[src/rtl/uart_pkg.sv]
// uart_pkg: shared UART widths and buffer sizes used by receiver, transmitter and FIFOs
package uart_pkg;
  localparam int UART_DATA_W = 8;
  localparam int UART_RX_FIFO_DEPTH = 8;
endpackage

[src/rtl/bit_sync2.sv]
// bit_sync2: two-flop synchronizer for a single-bit level, async reset to 0
module bit_sync2 (
  input  logic budclk,
  input  logic reset,
  input  logic d,
  output logic q
);
  logic s1;
  always_ff @(posedge budclk or posedge reset)
    if (reset) {q, s1} <= 2'b00;
    else {q, s1} <= {s1, d};
endmodule

[src/rtl/uart_rx_fifo.sv]
// uart_rx_fifo: UART receive FIFO with edge-triggered push, synchronized CPU pop and sticky overrun
module uart_rx_fifo
  import uart_pkg::*;
#(
  parameter int DEPTH = UART_RX_FIFO_DEPTH,
  parameter int WIDTH = UART_DATA_W
) (
  input  logic                     budclk,
  input  logic                     reset,
  input  logic                     rx_done,
  input  logic [WIDTH-1:0]         rx_data,
  input  logic                     rd_req,
  input  logic                     ovr_clr,
  output logic [WIDTH-1:0]         rd_data,
  output logic                     empty,
  output logic                     full,
  output logic [$clog2(DEPTH):0]   count,
  output logic                     overrun,
  output logic                     irq
);
  localparam int AW = $clog2(DEPTH);
  localparam logic [AW:0] FULL_CNT = (AW+1)'(DEPTH);
  logic [WIDTH-1:0] mem [DEPTH];
  logic [AW-1:0] wr_ptr, rd_ptr;
  logic rx_done_q, rd_sync, rd_q, push, pop, do_push, do_pop, ovr_event;
  bit_sync2 u_rd_sync (.budclk(budclk), .reset(reset), .d(rd_req), .q(rd_sync));
  assign empty = count == '0;
  assign full = count == FULL_CNT;
  assign irq = ~empty;
  assign rd_data = empty ? '0 : mem[rd_ptr];
  // a pop frees the slot a full-FIFO push needs, so overrun only fires without one
  always_comb begin
    push = rx_done & ~rx_done_q;
    pop = rd_sync & ~rd_q;
    do_pop = pop & ~empty;
    do_push = push & (~full | do_pop);
    ovr_event = push & full & ~pop;
  end
  always_ff @(posedge budclk or posedge reset)
    if (reset) begin
      rx_done_q <= 1'b1;
      rd_q <= 1'b0;
      wr_ptr <= '0;
      rd_ptr <= '0;
      count <= '0;
      overrun <= 1'b0;
    end else begin
      rx_done_q <= rx_done;
      rd_q <= rd_sync;
      if (do_push) wr_ptr <= wr_ptr + AW'(1);
      if (do_pop) rd_ptr <= rd_ptr + AW'(1);
      count <= count + (AW+1)'(do_push) - (AW+1)'(do_pop);
      overrun <= ovr_event | (overrun & ~ovr_clr);
    end
  always_ff @(posedge budclk)
    if (do_push) mem[wr_ptr] <= rx_data;
endmodule

[config.mk]
export PLATFORM = asap7
export DESIGN_NAME = uart_rx_fifo
export DESIGN_NICKNAME = d
export VERILOG_FILES = /design/src/rtl/uart_pkg.sv /design/src/rtl/bit_sync2.sv /design/src/rtl/uart_rx_fifo.sv
export SDC_FILE = /design/constraint.sdc
export NUM_CORES = 1
export LEC_CHECK = 0
export BUFFER_PORTS_ARGS = -buffer_cell BUFx2_ASAP7_75t_R
export CORE_MARGIN = 2.5
export CORE_UTILIZATION = 55
export CORNER = TC
export DETAILED_ROUTE_END_ITERATION = 8
export PLACE_DENSITY = 0.73
export SLEW_MARGIN = 25
export SYNTH_ARGS = -nofsm -noshare
export SYNTH_HDL_FRONTEND = slang
export SYNTH_SLANG_ARGS = --single-unit
[constraint.sdc]
# times in ps, capacitances in fF
create_clock -name budclk -period 580 [get_ports budclk]
set_input_delay 0 -clock budclk [delete_from_list [all_inputs] [get_ports budclk]]
set_output_delay 0 -clock budclk [all_outputs]
set_load 0.5 [all_outputs]
==> results of run 1 <==
==> path summary, 6_finish.rpt <==
check	end	slack [ps]	startpoint
max reg2reg	mem[6][4]$_DFFE_PP_	228	count[2]$_DFF_PP0_
max in group asynchronous	u_rd_sync.s1$_DFF_PP0_	499	reset
max	rd_data[3]	212	rd_ptr[1]$_DFFE_PP0P_
min	mem[0][7]$_DFFE_PP_	6	rx_data[7]
min reg2reg	u_rd_sync.q$_DFF_PP0_	39	u_rd_sync.s1$_DFF_PP0_
min in group asynchronous	rx_done_q$_DFF_PP1_	16	reset
==> flip-flops by register name, summed over array words and instances (netlist names) <==
register	flops
u_rd_sync.s1	1
u_rd_sync.q	1
rd_q	1
rd_ptr	3
rx_done_q	1
count	4
mem	64
wr_ptr	3
overrun	1
==> logic make-up (layout without fill, tap and decap cells) <==
family | after synthesis | count (layout) | synth area share
simple gates | 134 | 134 | 0.211
compound gates | 130 | 130 | 0.226
buf+inv | 106 | 166 | 0.107
flops | 79 | 79 | 0.428
xor+xnor | 8 | 8 | 0.0233
fa+ha+maj | 1 | 1 | 0.00359
other cells | 1 | 15 | 0.000769
==> layout by cell type, fill, tap and decap left out, drive strengths merged <==
| cell | n |
|---|---|
| OR2 | 2 |
| TIEHI | 15 |
| OR3 | 19 |
| AOI21 | 1 |
| BUF | 84 |
| NOR2 | 5 |
| AO211 | 1 |
| AO21 | 66 |
| AND3 | 49 |
| OAI21 | 1 |
| DFFHQN | 64 |
| NAND3 | 1 |
| INV | 82 |
| NAND2 | 39 |
| OAI22 | 1 |
| DFFASRHQN | 15 |
| AND2 | 6 |
| AND4 | 7 |
| XNOR2 | 7 |
| OA211 | 19 |
| OR4 | 6 |
| XOR2 | 1 |
| OA21 | 41 |
| FA | 1 |
==> area by class of cell <==
class                   count  area, sq um  share of cell area
well taps                  72         2.10              0.0327
flip-flops and latches     79         24.3               0.379
clock inverters             3        0.219             0.00341
repair buffers             71         5.19              0.0809
tie cells                  15        0.656              0.0102
multi-input cells         273         26.4               0.411
clock buffers              13         1.81              0.0282
inverters                  79         3.48              0.0543
==> power breakdown <==
part           switching (mW)  total (mW)  internal, mW
clock                  0.0566       0.117        0.0606
combinational           0.163       0.368         0.205
sequential             0.0481       0.342         0.294
total                   0.268       0.828         0.560
==> per-stage QoR <==
stage,cell area [sq um],power [mW],setup slack (ps)
after floorplan,57.5,0.657,245
after global placement,59.1,0.711,240
after detailed placement,59.1,0.715,236
after CTS,64.2,0.831,217
after global routing,64.2,0.860,194
final,64.2,0.828,212
==> cells in the mapped netlist <==
cell / number / area [sq um]
AO21x2: 5 / 0.510
AO211x2: 1 / 0.233
AND3x2: 1 / 0.102
AND3x1: 48 / 4.20
AO21x1: 61 / 5.34
DFFASRHQNx1: 15 / 5.69
OR3x1: 19 / 1.66
AND2x2: 6 / 0.525
FAx1: 1 / 0.204
OR4x1: 6 / 0.612
OA21x2: 41 / 4.18
TIEHIx1: 1 / 0.0437
AND4x1: 7 / 0.714
OR2x2: 2 / 0.175
NAND2x1: 39 / 3.41
OAI21x1: 1 / 0.117
INVx2: 2 / 0.117
OA211x2: 19 / 2.22
XNOR2x1: 3 / 0.525
NAND3x1: 1 / 0.160
DFFHQNx1: 64 / 18.7
XNOR2x2: 4 / 0.642
XOR2x2: 1 / 0.160
BUFx4f: 1 / 0.117
BUFx2: 18 / 1.31
NOR2x1: 5 / 0.437
INVx1: 77 / 3.37
AOI21x1: 1 / 0.117
BUFx6f: 8 / 1.17
OAI22x1: 1 / 0.146
==> worst max-delay path, delay by kind of cell, from the launching register on <==
kind	cells	cell delay, ps
buffers and inverters	2	101
DFF	1	62
and+or+nand+nor	1	19
AOI/OAI and AO/OA	3	95
==> layer usage <==
metal,share of wire,global-route usage
M2,0.38,0.138
M3,0.50,0.126
M4,0.098,0.0168
M5,0.026,0.0165
M6,0,0
M7,0,0
==> timing repair <==
item,4_1_cts,5_1_grt
hold buffers,42,0
endpoints found under the setup margin,0,0
hold endpoints to repair,84,0
==> metrics.md, run 1 <==
| Metric | Value |
|---|---|
| Critical Path Start Type | `flop` |
| Worst Setup Path Type | `reg2out` |
| Final min period | `368 ps` |
| M4 WL post-DR | `113 um` |
| Min-delay worst type | `in2reg` |
| First-pass GRT wire length | `1860 um` |
| Final Slew Violations | `0` |
| Relative slew margins | `0.312` |
| Worst-Skew Late Latency | `66 ps` |
| Crit path max fanout | `66` |
| Final worst-path cycle share | `0.634` |
| Final Hold Viols | `0` |
| Postcts setup bufs | `0` |
| CP Data Required Time | `roughly 580 ps` |
| CTS max path bufs | `2` |
| Hold-critical path depth | `5` |
| H-tree levels | `3` |
| Nets | `542` |
| Row cnt | `36` |
| Status | `finished clean` |
| CTS tree | `done` |
| Critical Path Slowest Stage Cell | `BUFx3` |
| Die width | `15.2 um` |
| PortBufs | `28` |
| Final HPWL DP | `769 um` |
| Crit path DAT | `368 ps` |
| TNS Setup | `0 ps` |
| Mapped Area | `56.9 sq um` |
| # DRC | `0` |
| Via density | `6.80` |
| Synth Area per Inst | `0.124 sq um` |
| Register bit total from synthesis | `79` |
| Min Hold Slack | `6.33 ps` |
| M3 wire len | `572 um` |
| Pre-Repair DR Iteration Count | `4` |
| Share of cells above drive strength 1 | `0.317` |
| Worst R2R Path Depth | `4` |
| CP peak stage delay | `82 ps` |
| Core Area | `98.2 sq um` |
| Clk slew on worst S/H paths | `41 ps` |
| Filler-free cell count of the finished design | `~600` |
| Num ports | `29` |
| Gate count after technology mapping | `around 460` |
| Max_cap viols | `0` |
| Sequential area share after synthesis | `0.428` |
| Worst path cell trace | `BUFx3 > NAND2x1 > OA211x2 > AO21x1 > OA21x2 > BUFx2` |
| Pwr Density | `about 13,000 mW/mm^2` |
| Root Driver | `BUFx2` |
| Slew @ Worst Pin | `220 ps` |
| Initial Utilization | `0.579` |
| FILL cells | `slightly below 600` |
| Vias in the first global route | `3,737` |
| Post-CTS Resized | `0` |
| YS warnings | `1` |
| Drt total wl | `between 1000 and 1500 um` |
| DRT M2 WL | `432 um` |
| Final Util | `0.654` |
| Iteration-0 DRC count of the detailed router | `roughly 110` |
| Diode count | `0` |
| Yosys cell types | `30` |
| Clock Skew | `7.37 ps` |
| Final Setup Violations | `0` |
| Critical path endpoint category | `primary output` |
| Largest net degree at the start of global routing | `67` |
| Worst IR Drop VDD | `4370 uV` |
| Synth-to-Final Area Change | `12.9%` |
| Highest clock rate | `2720 MHz` |
| Global Route Usage Sum | `0.0617` |
| Routed Antenna Nets | `0` |
| Routed WL per cell | `1.90 um` |
| Grt ovf | `0` |
| Placed cells | `547` |
| Routability cong. | `0.547` |
| Via count | `4,111` |
| Clock sink count | `79` |
| Lkg Pwr | `51.7 nW` |
| Die height | `15.2 um` |
| Total CTS buffers | `9` |
| Die ar. | `about 230 sq um` |
| RSZ-0062 raised after global routing | `no` |
Power figures use the tool's default switching activity.
==> run 2: changes to the inputs <==
--- a/config.mk
+++ b/config.mk
@@ -10,7 +10,7 @@
 export CORE_UTILIZATION = 55
 export CORNER = TC
 export DETAILED_ROUTE_END_ITERATION = 8
-export PLACE_DENSITY = 0.73
+export PLACE_DENSITY = 0.76
 export SLEW_MARGIN = 25
 export SYNTH_ARGS = -nofsm -noshare
 export SYNTH_HDL_FRONTEND = slang
==> constraint.sdc (replaced) <==
# times in ps, capacitances in fF
create_clock -name budclk -period 296 [get_ports budclk]
set_input_delay 0 -clock budclk [delete_from_list [all_inputs] [get_ports budclk]]
set_output_delay 0 -clock budclk [all_outputs]
set_load 0.5 [all_outputs]
==> run 2 against run 1 <==
  * The flow now finishes with violations (negative setup slack)
  * Sequential cell count unchanged
  * Die area did not move
  * Global-route usage shrank 0.075 points
  * Register-to-register slack worse by 240 ps
  * Design area increased by 6.5%
  * Hold slack got worse by 2.2 ps
  * Via count grew 3.5%
  * Power rose by 110%
==> metrics.md, run 2 (synthesis results as in run 1) <==
| Metric | Value |
|---|---|
| Final Slew Violations | `0 (unchanged)` |
| Synth-to-Final Area Change | `20.2%` |
| Nets | `571 (+5.4%)` |
| RR Endpoint | `count[2]$_DFF_PP0_` |
| Worst R2R Path Depth | `7 (+3)` |
| Placed Area | `61.3 sq um (+3.7%)` |
| Critical Path Start Type | `flop` |
| Slew @ Worst Pin | `82.4 ps (-138 ps)` |
| Largest register by flop count | `mem` |
| Post-route design area | `68.4 sq um (+6.5%)` |
| FILL cells | `507 (-14%)` |
| Via count | `4,255 (+3.5%)` |
| Largest net degree at the start of global routing | `21 (-69%)` |
| PortBufs | `28 (unchanged)` |
| Pre-Repair DR Iteration Count | `4 (unchanged)` |
| Core Area | `98.2 sq um (unchanged)` |
| CTS tree | `done` |
| Pwr Density | `25,400 mW/mm^2 (+97%)` |
| Num ports | `29 (unchanged)` |
| CTS max path bufs | `2 (unchanged)` |
| RSZ-0062 raised after global routing | `yes` |
| TNS Setup | `-15.6 ps (-15.6 ps)` |
| Critical path endpoint category | `flop` |
| Die ar. | `230 sq um (unchanged)` |
| Max reg flops | `64 (unchanged)` |
| Iteration-0 DRC count of the detailed router | `109 (+1.9%)` |
| Worst-Skew Late Latency | `66 ps (about the same)` |
| Final worst-path cycle share | `1.04` |
| Clock Skew | `6.73 ps (-0.635 ps)` |
| Max_cap viols | `0 (unchanged)` |
| Final Setup Violations | `5 (+5)` |
| CP Data Required Time | `347 ps (-233 ps)` |
| Final setup margin | `-10.8 ps (-223 ps)` |
| Crit path to | `count[2]$_DFF_PP0_` |
| Reg-to-Reg Start | `rx_done_q$_DFF_PP1_` |
| Die width | `15.2 um (unchanged)` |
| Worst IR Drop VDD | `9880 uV (+130%)` |
| First-pass GRT wire length | `1850 um (-0.38%)` |
| Total power | `1.74 mW (+110%)` |
| Highest clock rate | `3260 MHz` |
| Vias in the first global route | `3,914 (+4.7%)` |
| Relative slew margins | `0.742 (+0.430)` |
| Row cnt | `36 (unchanged)` |
| Register Area | `24.3 sq um (unchanged)` |
| Placed cells | `569 (+4.0%)` |
| Commonest non-fill, non-tap cell in the layout | `INVx1` |
| Root Driver | `BUFx2` |
| Final min period | `around 310 ps` |
| Via density | `6.71 (-1.2%)` |
| Routability cong. | `0.555 (+1.6%)` |
| Min-delay worst type | `in2reg` |
| Share of cells above drive strength 1 | `0.365 (+0.0477)` |
| Clock sink count | `79 (unchanged)` |
| Reg2Reg Setup Slack | `-11 ps (-239 ps)` |
| Lkg Pwr | `58.7 nW (+13%)` |
| Diode count | `0 (unchanged)` |
| Final Util | `0.696 (+0.0423)` |
| Status | `finished with violations` |
| Routed WL per cell | `1.88 um (-0.75%)` |
| Crit path DAT | `358 ps (-10 ps)` |
| Total CTS buffers | `9 (unchanged)` |
| CP startpoint | `rx_done_q$_DFF_PP1_` |
| Grt ovf | `0 (unchanged)` |
| Worst Setup Path Type | `reg2reg` |
| Initial Utilization | `0.579 (unchanged)` |
| Failing checks | `negative setup slack` |
| Regs by FF count | `mem: 64 flops, count: 4 flops` |
| Drt total wl | `1190 um (+4.0%)` |
| H-tree levels | `3 (unchanged)` |
| Multi-input gate area | `26.8 sq um (+1.5%)` |
| Routed Antenna Nets | `0 (unchanged)` |
| Filler-free cell count of the finished design | `634 (+4.8%)` |
| Die height | `15.2 um (unchanged)` |
| Final Hold Viols | `0 (unchanged)` |
| # DRC | `0 (unchanged)` |
| Crit path max fanout | `2 (-97%)` |
| Global Route Usage Sum | `0.0609 (-0.000753)` |
| Most frequent cells in the layout | `INVx1, BUFx2, DFFHQNx1` |
| Clk slew on worst S/H paths | `42 ps (about the same)` |
| Final HPWL DP | `807 um (+4.9%)` |
[run 2: cell types whose count changed in the layout (fill, tap and decap cells not counted), sizes merged]
cell  previous run  this run
BUF             84       114
INV             82        81
[run 2: worst min path at each step]
stage                    start                      to  slack, ps  cells past startpoint
finish              rx_data[0]     mem[1][0]$_DFFE_PP_          4                      5
global route        rx_data[0]     mem[1][0]$_DFFE_PP_          1                      5
CTS                    rx_done     rx_done_q$_DFF_PP1_        0.6                      5
detailed placement      rd_req  u_rd_sync.s1$_DFF_PP0_          6                      1
global placement        rd_req  u_rd_sync.s1$_DFF_PP0_          6                      1
floorplan              rx_done     rx_done_q$_DFF_PP1_        -10                      0
[run 2: power by group]
| part | leakage [nW] | total, mW | switching [mW] | internal [mW] |
|---|---|---|---|---|
| Combinational | 39.0 | 0.857 | 0.367 | 0.491 |
| Sequential | 17.3 | 0.663 | 0.0859 | 0.577 |
| Clock | 2.38 | 0.219 | 0.114 | 0.105 |
| Total | 58.7 | 1.74 | 0.566 | 1.17 |
[run 2: repair_timing]
action	CTS	global route
endpoints found under the hold margin	82	1
setup endpoints to repair	9	10
pin swaps	4	6
setup buffers	6	0
gates resized for setup	15	16
cloned	3	2
hold buffers	37	1
[run 2: area by class of cell]
type | instances | share of cell area
Inverter | 79 | 0.0512
Clock inverter | 2 | 0.00277
Timing Repair Buffer | 100 | 0.133
Tap cell | 72 | 0.0307
Sequential cell | 79 | 0.356
Tie cell | 15 | 0.00960
Clock buffer | 14 | 0.0247
Multi-Input combinational cell | 273 | 0.392
[run 2: through the flow]
stage	hold slack (ps)	setup WS, ps
floorplan	-10.4	-39.1
global placement	5.72	-3.84
detailed placement	5.53	-7.28
CTS	0.559	-10.3
global route	1.08	-14.9
finish	4.17	-10.8
[run 2: critical path: stages (launching register included)]
cell	delay [ps]
DFFASRHQNx1	68
AND2x2	26
OR4x1	38
OA211x2	39
OR2x2	26
FAx1	23
XNOR2x2	42
XNOR2x2	28
[run 2: layer usage]
layer	vias up	routed length, um	track usage
M1	1693	-	-
M2	2319	448	0.132
M3	215	631	0.133
M4	28	92	0.0159
M5	0	22	0.0122
M6	0	0	0
M7	-	0	0
